$ cat src/rtl/axis_frame_reader.sv
// AXI4-Stream frame reader: streams whole frames from a 1-cycle-latency word store, start to first tvalid 3 cycles, 1 beat/cycle.
// Reads are throttled so at most 2 beats are buffered or in flight; optional pixel reversal under AXIS_READER_PIXEL_SWAP_EN.

// Generic synchronous FIFO; head visible combinationally, push into a full FIFO is the caller's responsibility to avoid.
module axis_frame_reader_fifo #(
    parameter int WIDTH = 8,
    parameter int DEPTH = 2
) (
    input  logic                           clk,
    input  logic                           rst,
    input  logic                           push,
    input  logic [WIDTH-1:0]               din,
    input  logic                           pop,
    output logic [WIDTH-1:0]               dout,
    output logic [$clog2(DEPTH+1)-1:0]     count
);
    localparam int PTR_BITS = (DEPTH > 1) ? $clog2(DEPTH) : 1;
    localparam int CNT_BITS = $clog2(DEPTH + 1);

    logic [WIDTH-1:0]    entries [DEPTH];
    logic [PTR_BITS-1:0] rd_ptr;
    logic [PTR_BITS-1:0] wr_ptr;
    logic                do_pop;

    assign do_pop = pop && (count != '0);
    assign dout   = entries[rd_ptr];

    always_ff @(posedge clk or posedge rst) begin
        if (rst) begin
            rd_ptr <= '0;
            wr_ptr <= '0;
            count  <= '0;
            for (int i = 0; i < DEPTH; i++) begin
                entries[i] <= '0;
            end
        end else begin
            if (push) begin
                entries[wr_ptr] <= din;
                wr_ptr <= (wr_ptr == PTR_BITS'(DEPTH - 1)) ? '0 : wr_ptr + PTR_BITS'(1);
            end
            if (do_pop) begin
                rd_ptr <= (rd_ptr == PTR_BITS'(DEPTH - 1)) ? '0 : rd_ptr + PTR_BITS'(1);
            end
            case ({push, do_pop})
                2'b10:   count <= count + CNT_BITS'(1);
                2'b01:   count <= count - CNT_BITS'(1);
                default: count <= count;
            endcase
        end
    end
endmodule

module axis_frame_reader #(
    parameter int PIXEL_WIDTH     = 8,
    parameter int PIXELS_PER_BEAT = 16,
    parameter int IMAGE_DIM       = 512,
    parameter int N_IMAGES        = 50,
    parameter int WORD_WIDTH      = PIXEL_WIDTH * PIXELS_PER_BEAT,
    parameter int WORDS_PER_IMAGE = IMAGE_DIM * IMAGE_DIM / PIXELS_PER_BEAT,
    parameter int MEM_BITS        = $clog2(N_IMAGES * WORDS_PER_IMAGE)
) (
    input  logic                  s_axis_aclk,
    input  logic                  s_axis_areset,
    input  logic                  start,
    input  logic [15:0]           first_frame,
    input  logic [15:0]           num_frames,
    output logic                  mem_rd_en,
    output logic [MEM_BITS-1:0]   mem_rd_addr,
    input  logic [WORD_WIDTH-1:0] mem_rd_data,
    output logic [WORD_WIDTH-1:0] m_axis_tdata,
    output logic                  m_axis_tvalid,
    input  logic                  m_axis_tready,
    output logic                  m_axis_tlast,
    output logic                  busy,
    output logic                  done
);
    localparam int                   BEAT_BITS = (WORDS_PER_IMAGE > 1) ? $clog2(WORDS_PER_IMAGE) : 1;
    localparam logic [63:0]          WPI64     = 64'(WORDS_PER_IMAGE);
    localparam logic [BEAT_BITS-1:0] LAST_BEAT = BEAT_BITS'(WORDS_PER_IMAGE - 1);

    typedef enum logic [1:0] {S_IDLE, S_FETCH, S_DRAIN, S_FIN} state_t;

    state_t                state;
    state_t                state_nxt;
    logic [15:0]           first_q;
    logic [15:0]           num_q;
    logic [15:0]           frame_cnt;
    logic [BEAT_BITS-1:0]  beat_cnt;
    logic                  rd_inflight;
    logic                  rd_inflight_last;
    logic [1:0]            occupancy;
    logic                  pop;
    logic                  start_ok;
    logic                  last_beat;
    logic                  final_issue;
    logic                  issue_ok;
    logic [2:0]            committed;
    logic [WORD_WIDTH-1:0] capture_word;
    logic [WORD_WIDTH:0]   fifo_dout;

    assign start_ok    = (state == S_IDLE) && start;
    assign pop         = m_axis_tvalid && m_axis_tready;
    // A pop this cycle frees its slot before the new read's data can land, keeping 1 beat/cycle.
    assign committed   = {1'b0, occupancy} + {2'b00, rd_inflight} - {2'b00, pop};
    assign issue_ok    = committed < 3'd2;
    assign last_beat   = beat_cnt == LAST_BEAT;
    assign final_issue = mem_rd_en && last_beat && (frame_cnt == num_q - 16'd1);
    assign mem_rd_addr = MEM_BITS'((64'(first_q) + 64'(frame_cnt)) * WPI64 + 64'(beat_cnt));

    always_ff @(posedge s_axis_aclk or posedge s_axis_areset) begin
        if (s_axis_areset) begin
            state <= S_IDLE;
        end else begin
            state <= state_nxt;
        end
    end

    always_comb begin
        state_nxt = state;
        case (state)
            S_IDLE: begin
                if (start) begin
                    state_nxt = (num_frames == 16'd0) ? S_FIN : S_FETCH;
                end
            end
            S_FETCH: begin
                if (final_issue) begin
                    state_nxt = S_DRAIN;
                end
            end
            S_DRAIN: begin
                // Finish as the last beat leaves so done lands the cycle after its handshake.
                if (!rd_inflight && ((occupancy == 2'd0) || (occupancy == 2'd1 && pop))) begin
                    state_nxt = S_FIN;
                end
            end
            S_FIN:   state_nxt = S_IDLE;
            default: state_nxt = S_IDLE;
        endcase
    end

    always_comb begin
        mem_rd_en = (state == S_FETCH) && issue_ok;
        done      = (state == S_FIN);
        busy      = (state != S_IDLE) || start_ok;
    end

    always_ff @(posedge s_axis_aclk or posedge s_axis_areset) begin
        if (s_axis_areset) begin
            first_q   <= '0;
            num_q     <= '0;
            frame_cnt <= '0;
            beat_cnt  <= '0;
        end else if (start_ok) begin
            first_q   <= first_frame;
            num_q     <= num_frames;
            frame_cnt <= '0;
            beat_cnt  <= '0;
        end else if (mem_rd_en) begin
            if (last_beat) begin
                beat_cnt  <= '0;
                frame_cnt <= frame_cnt + 16'd1;
            end else begin
                beat_cnt  <= beat_cnt + BEAT_BITS'(1);
            end
        end
    end

    // tlast rides alongside the read so it stays aligned with its data word.
    always_ff @(posedge s_axis_aclk or posedge s_axis_areset) begin
        if (s_axis_areset) begin
            rd_inflight      <= 1'b0;
            rd_inflight_last <= 1'b0;
        end else begin
            rd_inflight      <= mem_rd_en;
            rd_inflight_last <= mem_rd_en && last_beat;
        end
    end

`ifdef AXIS_READER_PIXEL_SWAP_EN
    always_comb begin
        capture_word = '0;
        for (int j = 0; j < PIXELS_PER_BEAT; j++) begin
            capture_word[j*PIXEL_WIDTH +: PIXEL_WIDTH] =
                mem_rd_data[(PIXELS_PER_BEAT-1-j)*PIXEL_WIDTH +: PIXEL_WIDTH];
        end
    end
`else
    assign capture_word = mem_rd_data;
`endif

    axis_frame_reader_fifo #(
        .WIDTH (WORD_WIDTH + 1),
        .DEPTH (2)
    ) u_out_fifo (
        .clk   (s_axis_aclk),
        .rst   (s_axis_areset),
        .push  (rd_inflight),
        .din   ({rd_inflight_last, capture_word}),
        .pop   (pop),
        .dout  (fifo_dout),
        .count (occupancy)
    );

    assign m_axis_tvalid = occupancy != 2'd0;
    assign m_axis_tlast  = fifo_dout[WORD_WIDTH];
    assign m_axis_tdata  = fifo_dout[WORD_WIDTH-1:0];
endmodule
$ cat config.mk
export PLATFORM = ihp-sg13g2
export DESIGN_NAME = axis_frame_reader
export DESIGN_NICKNAME = d
export VERILOG_FILES = /design/src/rtl/axis_frame_reader.sv
export SDC_FILE = /design/constraint.sdc
export NUM_CORES = 1
export LEC_CHECK = 0
export BUFFER_PORTS_ARGS = -buffer_cell sg13g2_buf_2
export CORE_AREA = 24 24 254 257
export DETAILED_ROUTE_END_ITERATION = 6
export DIE_AREA = 0 0 278 281
export GPL_TIMING_DRIVEN = 0
export PLACE_DENSITY = 0.77
export REMOVE_ABC_BUFFERS = 1
export SLEW_MARGIN = 20
export SYNTH_ARGS = -nofsm -noshare
export SYNTH_HDL_FRONTEND = slang
export SYNTH_SLANG_ARGS = --single-unit
$ cat constraint.sdc
create_clock -name s_axis_aclk -period 7.45 [get_ports s_axis_aclk]
set_clock_uncertainty 0.15 [all_clocks]
set_input_delay 1.49 -clock s_axis_aclk [delete_from_list [all_inputs] [get_ports s_axis_aclk]]
set_output_delay 1.49 -clock s_axis_aclk [all_outputs]
set_load 0.02 [all_outputs]
Word level (Yosys, flattened, before mapping)
Index checks and enable logic that the tools add are counted.
{"block": "word_totals", "reg_bits": 318, "elab_cells": 82}
{"block": "op_classes", "add_sub_neg": 11, "magnitude_cmp": 4, "eq_ne": 11, "mux": 20, "bitwise_logic": 2, "n_reduce_logical": 22}
{"operator": "$mux W129", "count": 4}
{"operator": "$bwmux W258", "count": 1}
{"operator": "$demux W129 S1", "count": 1}
{"operator": "$mux W16", "count": 3}
{"operator": "$mux W14", "count": 3}
{"operator": "$add A20 B14 Y20", "count": 1}
{"operator": "$add A16 B1 Y16 const B", "count": 1}
{"operator": "$eq A16 B16 Y1", "count": 1}
{"operator": "$logic_not A16 Y1", "count": 1}
{"operator": "$sub A16 B1 Y16 const B", "count": 1}
{"operator": "$add A14 B1 Y14 const B", "count": 1}
{"operator": "$eq A14 B14 Y1 const B", "count": 1}
{"operator": "$reduce_bool A2 Y1", "count": 5}
{"operator": "$logic_and A1 B1 Y1", "count": 9}
{"operator": "$mux W2", "count": 4}
{"operator": "$pmux W2 S4", "count": 1}
{"operator": "$add A6 B6 Y6", "count": 1}
{"operator": "$eq A2 B1 Y1 const B", "count": 3}
{"operator": "$eq A2 B2 Y1 const B", "count": 3}
{"operator": "$ne A2 B2 Y1 const B", "count": 3}
{"operator": "$ge A2 B2 Y1 const B", "count": 2}
{"operator": "$logic_not A2 Y1", "count": 2}
{"operator": "$not A1 Y2", "count": 2}
{"operator": "$pmux W2 S2", "count": 1}
{"operator": "other kinds (12)", "count": 15}

Logic depth before layout (Yosys ltp)
Gate-level depths: netlist of the first run.
{"block": "depth", "word_depth": 9, "mapped_depth": 10}

Cells and area by module
A second synthesis of the first run with hierarchy kept.
{"block": "unflattened", "hier_cells": 1054, "hier_area_um2": 27076.2}
{"mod": "axis_frame_reader_fifo", "instances": 1, "cells_per_inst": 709, "area_each_um2": 21183.1, "seq_area_each_um2": 12835.1}
{"mod": "axis_frame_reader", "instances": 1, "cells_per_inst": 345, "area_each_um2": 5893.1, "seq_area_each_um2": 2743.4}

Worst setup path after synthesis of the first run
OpenSTA, ideal clock, no wires.
{"block": "synth_timing", "path_kind": "in2out", "start": "input m_axis_tready", "end": "output mem_rd_en", "arrival_time_ns": 1.920, "required_ns": 5.810, "path_slack_ns": 3.890, "cell_stages": 5, "n_path_buf": 1, "cell_sequence": "nand2b_1 a21oi_1 o21ai_1 buf_2 inv_1"}
{"block": "synth_between", "elab_chain_cells": 4}
{"item": "start, declared", "line": "72", "source": "input logic m_axis_tready,"}
{"item": "$logic_and A1 B1 Y1", "line": "102", "source": "assign pop = m_axis_tvalid && m_axis_tready;"}
{"item": "$sub A3 B1 Y3", "line": "104", "source": "assign committed = {1'b0, occupancy} + {2'b00, rd_inflight} - {2'b00, pop};"}
{"item": "$lt A3 B2 Y1", "line": "105", "source": "assign issue_ok = committed < 3'd2;"}
{"item": "$logic_and A1 B1 Y1", "line": "143", "source": "mem_rd_en = (state == S_FETCH) && issue_ok;"}
{"item": "end, declared", "line": "67", "source": "output logic mem_rd_en,"}
No other way between the ends.

Worst setup path after layout of the first run
Ends and elaborated chain as after synthesis.

==> metrics.md, run 1 <==
| Metric | Value |
|---|---|
| CTS Hold Bufs | 0 |
| Slew margin rel. | 80.2% |
| Cell Pwr Density | 237 mW/mm2 |
| Leakage | 1.55 uW |
| CP delay by family, top | buffers and inverters |
| Fillcell total | 2476 |
| Max-Cap Viols | 0 |
| Yosys warnings | 1 |
| Drt wl/cell | 37.0 um |
| Crit path cell chain | buf_2 -> nand2b_1 -> a21oi_1 -> o21ai_1 -> inv_1 -> buf_2 |
| Cell area after synthesis | 0.0262 mm2 |
| Yosys reg bits | 318 |
| DRT Pass-1 Iters | 4 |
| Simple-gate share of the synthesized area | 5.68% |
| Max-slew violations | 0 |
| Max Freq | 0.269 GHz |
| Die area | 0.0781 mm2 |
| Synthesized area per cell | 24.9 um2 |
| Diode count | 0 |
| Crit path capture | mem_rd_en |
| Routability cong. | 0.592 |
| Clk root buf | buf_8 |
| CP startpoint kind | input pin |
| Post-synthesis mux area share | 28.5% |
| Share of the synthesized area in the top cell type | 59.5% |
| Nets@finish | 1649 |
| Critical path type | in -> out |
| WL final | 55.0 mm |
| IO buf count | 306 |
| Yosys top cell by area | dfrbpq_1 |
| Worst-margin pin slew | 0.497 ns |
| Largest net degree at the start of global routing | 9 |
| Area Overhead vs Synth | 20.3% |
| Resized Gates After CTS | 0 |
| Hold Startpoint | u_out_fifo.wr_ptr |
| Worst path depth | 6 |
| Final setup TNS | 0 ns |
| Setup crit end kind | primary output |
| First-pass GRT wire length | 81.4 mm |
| Post-route setup slack | 3.74 ns |
| Placeable core area | 0.0521 mm2 |
| Share of cells above drive strength 1 | 24.6% |
| Most used cell, CP | buf_2 |
| Syn Inst Count | 1053 |
| Largest family of logic cells by synthesized area | multiplexers |
| Worst reg2reg path startpoint | rd_inflight |
| Most frequent cells after synthesis | mux2_1, dfrbpq_1, buf_1 |
| CTS tree | done |
| DRC | 0 |
| Tap Cells | 0 |
| Largest cells by area after synthesis | dfrbpq_1, mux2_1, buf_1, xnor2_1, xor2_1 |
| Crit path max fanout | 5 |
| Count of different cell masters after synthesis | 34 |
| Top-count cell post-synth | mux2_1 |
| Vias | 9475 |
| CP arrival | 2.07 ns |
| Vias in the first global route | 10400 |
| Tcrit/Tclk final | 49.8% |
| Req. time, crit path | 5.81 ns |
| GR Overflow Total | 0 |
| Initial core utilization | 50.2% |
| R2R Path End | u_out_fifo.entries[231] |
| Initial drt markers | 316 |
| Min Tclk post-route | 3.71 ns |
| I/O Pins | 317 |
| # rows | 60 |
| Unrepaired setup endpoints after global routing | false |
| VDD IR-drop max | 1870 uV |
| Clock buffer depth | 3 |
| Fin Hold WS | 0.134 ns |
| Maximum level of the CTS H-tree | 3 |
| Worst r2r path cells | 6 |
| Pre-CTS WS | 3.74 ns |
| Hold crit path type | reg -> reg |
| Post-DP HPWL | 43.7 mm |
| Max incr delay on CP | 0.13 ns |
| Utilization after layout | 60.4% |
| Post-route antenna net violation count | 0 |
| Top FF cell, synth | dfrbpq_1 |
| Clock sinks | 318 |
| Seq/Total Area, Yosys | 59.5% |
| Post-synthesis compound-gate area fraction | 0.977% |
| Clock latency on the worst-skew pair | 0.31 ns |
| Final Hold Fails | 0 |
| Die extent in y | 281 um |
| Slowest-stage cell, CP | buf_2 |
| Post-CTS Setup Bufs | 0 |
| WP buf/inv | 3 |
| Worst setup startpoint | m_axis_tready |
| Die Wd | 278 um |
| Max-fanout violation count | 0 |
| Post-synthesis xor/xnor area fraction | 2.94% |
| Total track usage | 9.02% |
| Setup Viol. Count Final | 0 |
| Clk slew on worst S/H paths | 0.03 ns |
| Status | finished, final reports clean |
| Worst reg-to-reg setup slack | 5.56 ns |
| Initial antenna violation count | 0 |
| Via/cell ratio | 6.38 |
| Clock buffer count from CTS | 49 |
## state kept, by name, summed over array words and instances, names as in the netlist
name	count
u_out_fifo.entries	258
frame_cnt	16
num_q	16
beat_cnt	14
first_q	6
state	2
u_out_fifo.count	2
rd_inflight	1
rd_inflight_last	1
u_out_fifo.rd_ptr	1
u_out_fifo.wr_ptr	1
## power breakdown
part	internal (uW)	switching, uW
combinational	1350	1180
clock	867	474
sequential	3340	253
total	5560	1910
## layout by cell type (no fill, tap or decap)
cell	instances
nor2_1	44
and2_1	4
buf_2	306
and4_1	3
nand4_1	6
and3_1	3
inv_2	1
nor4_1	13
o21ai_1	12
nand2b_1	2
buf_8	9
nand3b_1	5
inv_1	18
xnor2_1	28
mux2_1	411
nor3_1	16
a221oi_1	1
nor4_2	2
or2_1	4
nor2b_1	9
xor2_1	25
and3_2	1
buf_1	142
or4_1	2
nand2_2	1
a21o_1	2
a22oi_1	4
a21oi_1	7
or3_1	2
dfrbpq_1	318
nand3_1	13
nor3_2	4
nor2_2	1
buf_16	40
nand2_1	25
## worst min path at each step
stage	slack [ns]	cells past startpoint	to
after CTS	0.13	1	u_out_fifo.wr_ptr
after floorplan	0.11	1	u_out_fifo.wr_ptr
after global routing	0.15	1	u_out_fifo.wr_ptr
after detailed placement	0.13	1	u_out_fifo.wr_ptr
after global placement	0.12	1	u_out_fifo.wr_ptr
final	0.13	1	u_out_fifo.wr_ptr
## cells by family after synthesis
logic type	Yosys count
XOR/XNOR	53
multiplexers	411
flip-flops	318
AND/OR/NAND/NOR	160
AO/OA/AOI/OAI	26
buffers and inverters	85
## layout make-up
cell class                 count  area (um2)  share of cell area [%]
inverter                      18        98.0                   0.311
clock buffer                  49        2030                    6.44
clock inverter                 1        7.26                  0.0231
multi-input combinational    650        9970                    31.7
timing repair buffer         448        3810                    12.1
sequential                   318       15600                    49.5
## metal layers
layer	vias to the layer above	wire (um)	part of all wire, %	track usage [%]
Metal1	4855	-	-	-
Metal2	4512	28600	52	22.0
Metal3	108	25300	46	14.8
Metal4	0	1050	1.9	0
Metal5	-	0	0	0
## stage by stage
| step | area [um2] | total power (uW) | std cells |
|---|---|---|---|
| final | 31500 | 7470 | 1484 |
| after global routing | 31500 | 7790 | 1484 |
| after CTS | 31500 | 7520 | 1484 |
| after detailed placement | 29500 | 6170 | 1434 |
| after global placement | 28400 | 7430 | 1292 |
| after floorplan | 25600 | 6060 | 986 |
Note: power is estimated with default switching activity, not from simulation.
==> inputs of run 2 (changes only) <==
--- a/config.mk
+++ b/config.mk
@@ -5,10 +5,11 @@
 export SDC_FILE = /design/constraint.sdc
 export NUM_CORES = 1
 export LEC_CHECK = 0
+export ABC_AREA = 1
 export BUFFER_PORTS_ARGS = -buffer_cell sg13g2_buf_2
-export CORE_AREA = 24 24 254 257
+export CORE_AREA = 24 24 255 258
 export DETAILED_ROUTE_END_ITERATION = 6
-export DIE_AREA = 0 0 278 281
+export DIE_AREA = 0 0 279 282
 export GPL_TIMING_DRIVEN = 0
 export PLACE_DENSITY = 0.77
 export REMOVE_ABC_BUFFERS = 1
==> constraint.sdc (replaced) <==
create_clock -name s_axis_aclk -period 3.4 [get_ports s_axis_aclk]
set_clock_uncertainty 0.15 [all_clocks]
set_input_delay 0.68 -clock s_axis_aclk [delete_from_list [all_inputs] [get_ports s_axis_aclk]]
set_output_delay 0.68 -clock s_axis_aclk [all_outputs]
set_load 0.02 [all_outputs]
==> metrics.md, run 2 <==
| Metric | Value |
|---|---|
| Initial drt markers | 650 (+110%) |
| Count of different cell masters after synthesis | 28 (-18%) |
| Die Wd | 279 um (+0.36%) |
| GR peak layer | Metal2 |
| Clock buffer depth | 3 (unchanged) |
| Setup crit end kind | primary output |
| # rows | 61 (+1.7%) |
| Max incr delay on CP | 0.29 ns (+0.16 ns) |
| First-pass GRT wire length | 87.6 mm (+7.7%) |
| Share of cells above drive strength 1 | 18.7% (-5.9 points) |
| Initial core utilization | 49.5% (-0.67 points) |
| Biggest registers after layout | u_out_fifo.entries (258), frame_cnt (16), num_q (16) |
| Metal2 Usage GRT | 23.4% (+1.4 points) |
| DRC | 0 (unchanged) |
| Yosys top cell by area | dfrbpq_1 |
| Placeable core area | 0.0532 mm2 (+2.1%) |
| Clock buffer count from CTS | 49 (unchanged) |
| Initial antenna violation count | 0 (unchanged) |
| CTS Hold Bufs | 0 (unchanged) |
| Req. time, crit path | 2.57 ns (-3.24 ns) |
| Total track usage | 9.48% (+0.46 points) |
| Top-count cell post-synth | nand2_1 |
| Share of the synthesized area in the top cell type | 59.1% (-0.43 points) |
| Tap Cells | 0 (unchanged) |
| Total power | 15900 uW (+110%) |
| Clock sinks | 318 (unchanged) |
| Most frequent cells after synthesis | nand2_1, dfrbpq_1, o21ai_1 |
| Vias in the first global route | 12000 (+16%) |
| Clk root buf | buf_8 |
| Grt Metal3 use | 15.1% (+0.36 points) |
| Pre-CTS WS | 0.812 ns (-2.92 ns) |
| Cell Pwr Density | 497 mW/mm2 (+110%) |
| Placed cells | 1915 (+34%) |
| Setup Viol. Count Final | 0 (unchanged) |
| Max-slew violations | 0 (unchanged) |
| Die extent in y | 282 um (+0.36%) |
| Crit path cell chain | buf_1 -> buf_1 -> buf_1 -> buf_1 -> mux2_1 -> buf_2 |
| Max-Cap Viols | 0 (unchanged) |
| Syn Inst Count | 1505 (+43%) |
| Post-CTS Setup Bufs | 0 (unchanged) |
| I/O Pins | 317 (unchanged) |
| Resized Gates After CTS | 0 (unchanged) |
| Most frequent cells in the layout | nand2_1, dfrbpq_1, buf_2 |
| GR Overflow Total | 0 (unchanged) |
| CP delay by family, top | buffers and inverters |
| Status | finished, final reports clean |
| Critical path type | reg -> out |
| Largest net degree at the start of global routing | 9 (unchanged) |
| Maximum level of the CTS H-tree | 3 (unchanged) |
| CTS tree | done |
| Max-fanout violation count | 0 (unchanged) |
| Final Hold Fails | 0 (unchanged) |
| Slowest-stage cell, CP | buf_1 |
| WP buf/inv | 5 (+2) |
| Post-route antenna net violation count | 0 (unchanged) |
| Worst-margin pin slew | 0.288 ns (-0.208 ns) |
| Largest cells by area after synthesis | dfrbpq_1, o21ai_1, mux2_1, nand2_1, inv_1 |
| CP arrival | 1.74 ns (-0.33 ns) |
| Clk slew on worst S/H paths | 0.03 ns (about the same) |
| DRT Pass-1 Iters | 5 (+1) |
| Via/cell ratio | 6.02 (-5.8%) |
| Leakage | 1.55 uW (+0.44%) |
| Max Freq | 0.389 GHz |
| Slew margin rel. | 88.5% (+8.3 points) |
| Routability cong. | 0.565 (-4.5%) |
| Die area | 0.0787 mm2 (+0.72%) |
| Min Tclk post-route | 2.57 ns |
| Area Overhead vs Synth | 21.0% |
| Crit path max fanout | 8 (+3) |
| Tcrit/Tclk final | 75.7% |
| Most used cell, CP | buf_1 |
| Post-route insts no fill | 1965 (+32%) |
| Diode count | 0 (unchanged) |
| Yosys warnings | 1 (unchanged) |
| Top FF cell, synth | dfrbpq_1 |
| WL final | 58.6 mm (+6.6%) |
| Nets@finish | 2130 (+29%) |
| CP startpoint kind | register |
| Drt wl/cell | 29.8 um (-20%) |
| Post-DP HPWL | 46.3 mm (+6.0%) |
| Top reg by flops | u_out_fifo.entries |
| Post-route setup slack | 0.827 ns (-2.91 ns) |
| IO buf count | 306 (unchanged) |
| Fillcell total | 2705 (+9.2%) |
| Hold crit path type | reg -> reg |
| Routing usage on Metal4 | 0.161% (+0.16 points) |
| Synthesized area per cell | 17.5 um2 (-30%) |
| Vias | 11800 (+25%) |
| Commonest non-fill, non-tap cell in the layout | nand2_1 |
| Cell area after synthesis | 0.0264 mm2 (+0.73%) |
| Unrepaired setup endpoints after global routing | false |
| Fin Hold WS | 0.134 ns (-0.000249 ns) |
| Max reg flops | 258 (unchanged) |
| Yosys reg bits | 318 (unchanged) |
| Clock latency on the worst-skew pair | 0.30 ns (about the same) |
| VDD IR-drop max | 20200 uV (+980%) |
| Seq/Total Area, Yosys | 59.1% (-0.43 points) |
run 2: changes by cell type after synthesis, sizes merged, moves of 10 or more:
| cell | delta |
|---|---|
| nor4 | -10 |
| nor3 | +11 |
| inv | +164 |
| a21oi | +10 |
| xnor2 | -10 |
| xor2 | -14 |
| o21ai | +274 |
| nand2 | +305 |
| buf | +18 |
| mux2 | -275 |
run 2: routing by layer:
metal / vias to the layer above / wire [um]
Metal4: 2 / 1500
Metal2: 5541 / 31000
Metal1: 6072 / -
Metal5: - / 47
Metal3: 209 / 26000
run 2: worst register-to-register path, stage delays in order (launching register included):
cell and delay (ns):
dfrbpq_1 0.21, inv_1 0.08, nor3_2 0.11, nand3_1 0.08, nor2_1 0.15, nand4_1 0.17, nor3_2 0.15, nand3_1 0.19
buf_1 0.21, nor3_1 0.17, nor2b_1 0.14, nand3_1 0.13, nand2_2 0.06, nand3_1 0.07, nand2_1 0.04
run 2: stage by stage:
step	TNS (ns)	utilization (%)	cell area (um2)
floorplan	-1196.33	-	25700
global placement	-2451.11	53.6	28500
detailed placement	0	56.1	29900
CTS	0	60.0	31900
global route	0	60.0	31900
finish	0	60.0	31900
run 2: path summary, 6_finish.rpt:
| kind | endpoint | startpoint | slack [ns] | cells past startpoint |
|---|---|---|---|---|
| min | u_out_fifo.wr_ptr | u_out_fifo.wr_ptr | 0.13 | 1 |
| min reg2reg | u_out_fifo.wr_ptr | u_out_fifo.wr_ptr | 0.13 | 1 |
| min in group asynchronous | frame_cnt[7] | s_axis_areset | 0.79 | 4 |
| max | m_axis_tdata[59] | u_out_fifo.rd_ptr | 0.83 | 6 |
| max reg2reg | state[1] | beat_cnt[2] | 1.19 | 14 |
| max in group asynchronous | u_out_fifo.entries[122] | s_axis_areset | 1.64 | 7 |
run 2: area by class of cell:
class	instances	area (um2)	area share [%]
clock buffer	49	2030	6.35
sequential	318	15600	48.8
inverter	182	992	3.11
timing repair buffer	495	4150	13.0
multi-input combinational	920	9170	28.7
clock inverter	1	7.26	0.0227
run 2: cells by family (layout without fill, tap and decap cells):
group / count (synthesis) / in the layout / share of synthesized area [%]
muxes: 136 / 136 / 9.36
xor gates and xnor gates: 29 / 29 / 1.60
buffers and inverters: 267 / 727 / 6.17
AOI/OAI and AO/OA: 303 / 303 / 10.4
and+or+nand+nor: 452 / 452 / 13.4
DFF: 318 / 318 / 59.1
run 2: report_power, final:
part	total [uW]	internal [uW]	switching [uW]
sequential	7920	7370	556
combinational	4990	2110	2880
clock	2950	1900	1050
==> inputs of run 3 (changes only) <==
==> constraint.sdc (replaced) <==
create_clock -name s_axis_aclk -period 2.3 [get_ports s_axis_aclk]
set_clock_uncertainty 0.15 [all_clocks]
set_input_delay 0.46 -clock s_axis_aclk [delete_from_list [all_inputs] [get_ports s_axis_aclk]]
set_output_delay 0.46 -clock s_axis_aclk [all_outputs]
set_load 0.02 [all_outputs]
==> metrics.md, run 3 (synthesis gave the netlist of run 2 again) <==
| Metric | Value |
|---|---|
| Area Overhead vs Synth | 21.2% |
| Initial core utilization | 49.5% (unchanged) |
| CP startpoint kind | register |
| Crit path max fanout | 8 (unchanged) |
| Worst-margin pin slew | 0.286 ns (-0.00245 ns) |
| CP arrival | 1.52 ns (-0.22 ns) |
| Via/cell ratio | 6.01 (-0.19%) |
| Clock latency on the worst-skew pair | 0.30 ns (about the same) |
| Slew margin rel. | 88.6% (+0.098 points) |
| R2R Path End | state[1] |
| # rows | 61 (unchanged) |
| Post-DP HPWL | 46.3 mm (unchanged) |
| Post-route antenna net violation count | 0 (unchanged) |
| CP delay by family, top | buffers and inverters |
| Max-slew violations | 0 (unchanged) |
| Die Wd | 279 um (unchanged) |
| Leakage | 1.55 uW (about the same) |
| Hold Startpoint | u_out_fifo.wr_ptr |
| Switching power | 6650 uW (+48%) |
| Clock power frac | 18.6% (about the same) |
| Comb pwr share | 31.5% (about the same) |
| Total track usage | 9.47% (about the same) |
| Total power | 23500 uW (+48%) |
| Clock buffer count from CTS | 49 (unchanged) |
| Hold crit path type | reg -> reg |
| DRC | 0 (unchanged) |
| Diode count | 0 (unchanged) |
| IO buf count | 306 (unchanged) |
| Setup Viol. Count Final | 0 (unchanged) |
| Seq pwr share | 49.9% (about the same) |
| Tcrit/Tclk final | 92.8% |
| Fin Hold WS | 0.134 ns (-0.000153 ns) |
| Placed cells | 1915 (unchanged) |
| DRT Pass-1 Iters | 5 (unchanged) |
| Cell Pwr Density | 735 mW/mm2 (+48%) |
| Commonest non-fill, non-tap cell in the layout | nand2_1 |
| Int Pwr | 16800 uW (+48%) |
| Worst reg2reg path startpoint | beat_cnt[2] |
| Max-fanout violation count | 0 (unchanged) |
| Clock sinks | 318 (unchanged) |
| Routability cong. | 0.565 (unchanged) |
| Die area | 0.0787 mm2 (unchanged) |
| Biggest registers after layout | u_out_fifo.entries (258), frame_cnt (16), num_q (16) |
| WL final | 58.7 mm (+0.19%) |
| Tap Cells | 0 (unchanged) |
| Post-route insts no fill | 1967 (+0.10%) |
| Maximum level of the CTS H-tree | 3 (unchanged) |
| Initial drt markers | 582 (-10%) |
| Vias in the first global route | 12000 (+0.0083%) |
| Nets@finish | 2132 (+0.094%) |
| Status | finished, final reports clean |
| Most used cell, CP | buf_2 |
| Hold path cells | 1 (unchanged) |
| Metal2 WL | 31.4 mm (+1.1%) |
| Slowest-stage cell, CP | buf_2 |
| Drt wl/cell | 29.8 um (about the same) |
| GR Overflow Total | 0 (unchanged) |
| Req. time, crit path | 1.69 ns (-0.88 ns) |
| Clk root buf | buf_8 |
| Clock buffer depth | 3 (unchanged) |
| Max reg flops | 258 (unchanged) |
| VDD IR-drop max | 29900 uV (+48%) |
| Most frequent cells in the layout | nand2_1, dfrbpq_1, buf_2 |
| Max incr delay on CP | 0.20 ns (-0.09 ns) |
| WP buf/inv | 5 (unchanged) |
| Unrepaired setup endpoints after global routing | true |
| CTS tree | done |
| Max-Cap Viols | 0 (unchanged) |
| Min Tclk post-route | 2.13 ns |
| Vias | 11800 (-0.093%) |
| Worst reg-to-reg setup slack | 0.20 ns (-0.99 ns) |
| WL Metal3 | 26.1 mm (+0.32%) |
| First-pass GRT wire length | 87.6 mm (about the same) |
| Clk slew on worst S/H paths | 0.03 ns (about the same) |
| Max Freq | 0.469 GHz |
| Hold-critical path endpoint | u_out_fifo.wr_ptr |
| Share of cells above drive strength 1 | 19.3% (+0.54 points) |
| I/O Pins | 317 (unchanged) |
| CTS Hold Bufs | 0 (unchanged) |
| Worst r2r path cells | 14 (unchanged) |
| Initial antenna violation count | 0 (unchanged) |
| Setup crit end kind | primary output |
| Critical path type | reg -> out |
| Top reg by flops | u_out_fifo.entries |
| Final setup TNS | 0 ns (unchanged) |
| Final Hold Fails | 0 (unchanged) |
| Switching part of the total | 28.3% (+0.035 points) |
| Die extent in y | 282 um (unchanged) |
| Largest net degree at the start of global routing | 9 (unchanged) |
| Placeable core area | 0.0532 mm2 (unchanged) |
| Crit path cell chain | buf_1 -> buf_1 -> buf_2 -> buf_2 -> mux2_1 -> buf_2 |
| Metal4 wire len | 1.24 mm (-17%) |
run 3: cell types whose count changed in the layout (fill, tap and decap cells not counted), sizes merged:
cell / delta
buf: +2
run 3: stage by stage:
step,util [%],setup slack (ns),cell area (um2)
after floorplan,-,-3.88,25700
after global placement,53.6,-5.71,28500
after detailed placement,56.1,-0.0679,29900
after CTS,60.0,0.0279,31900
after global routing,60.0,-0.0502,32000
final,60.0,0.166,32000
run 3: worst max-delay path by stage:
stage | cells past startpoint | start | endpoint
finish | 6 | u_out_fifo.rd_ptr | m_axis_tdata[92]
global route | 14 | beat_cnt[1] | state[1]
CTS | 6 | u_out_fifo.rd_ptr | m_axis_tdata[92]
detailed placement | 13 | m_axis_tready | state[1]
global placement | 2 | s_axis_areset | u_out_fifo.entries[212]
floorplan | 1 | s_axis_areset | beat_cnt[0]
run 3: layer usage:
layer	vias up	part of all wire, %	global-route usage, %
Metal3	186	44	15.1
Metal5	-	0	0
Metal2	5554	53	23.4
Metal1	6073	-	-
Metal4	0	2.1	0.161
run 3: layout make-up:
cell class / instances / area (um2)
repair buffers: 497 / 4180
clock inverters: 1 / 7.26
fillers: 2699 / 21300
clock buffers: 49 / 2030
multi-input cells: 920 / 9170
inverters: 182 / 992
flip-flops and latches: 318 / 15600
run 3: power by group through the flow:
stage / sequential (uW) / combinational, uW / clock (uW)
6_report: 11700 / 7410 / 4360
5_1_grt: 11900 / 8120 / 4590
4_1_cts: 11700 / 7470 / 4390
3_5_place_dp: 11800 / 7390 / 0
3_3_place_gp: 12000 / 6840 / 0
2_1_floorplan: 11900 / 5360 / 0
run 3: worst register-to-register path, stage by stage (launching register included):
cell and delay (ns):
dfrbpq_1 0.21, inv_1 0.08, nor3_2 0.11, nand3_1 0.08, nor2_1 0.15, nand4_1 0.17
nor3_2 0.15, nand3_1 0.14, buf_2 0.15, nor3_1 0.16, nor2b_1 0.14, nand3_1 0.13
nand2_2 0.06, nand3_1 0.07, nand2_1 0.04
run 3: timing repair:
item,4_1_cts,5_1_grt
gates resized for setup,6,5
endpoints found under the setup margin,39,38
setup buffers,0,2
pin swaps,0,2
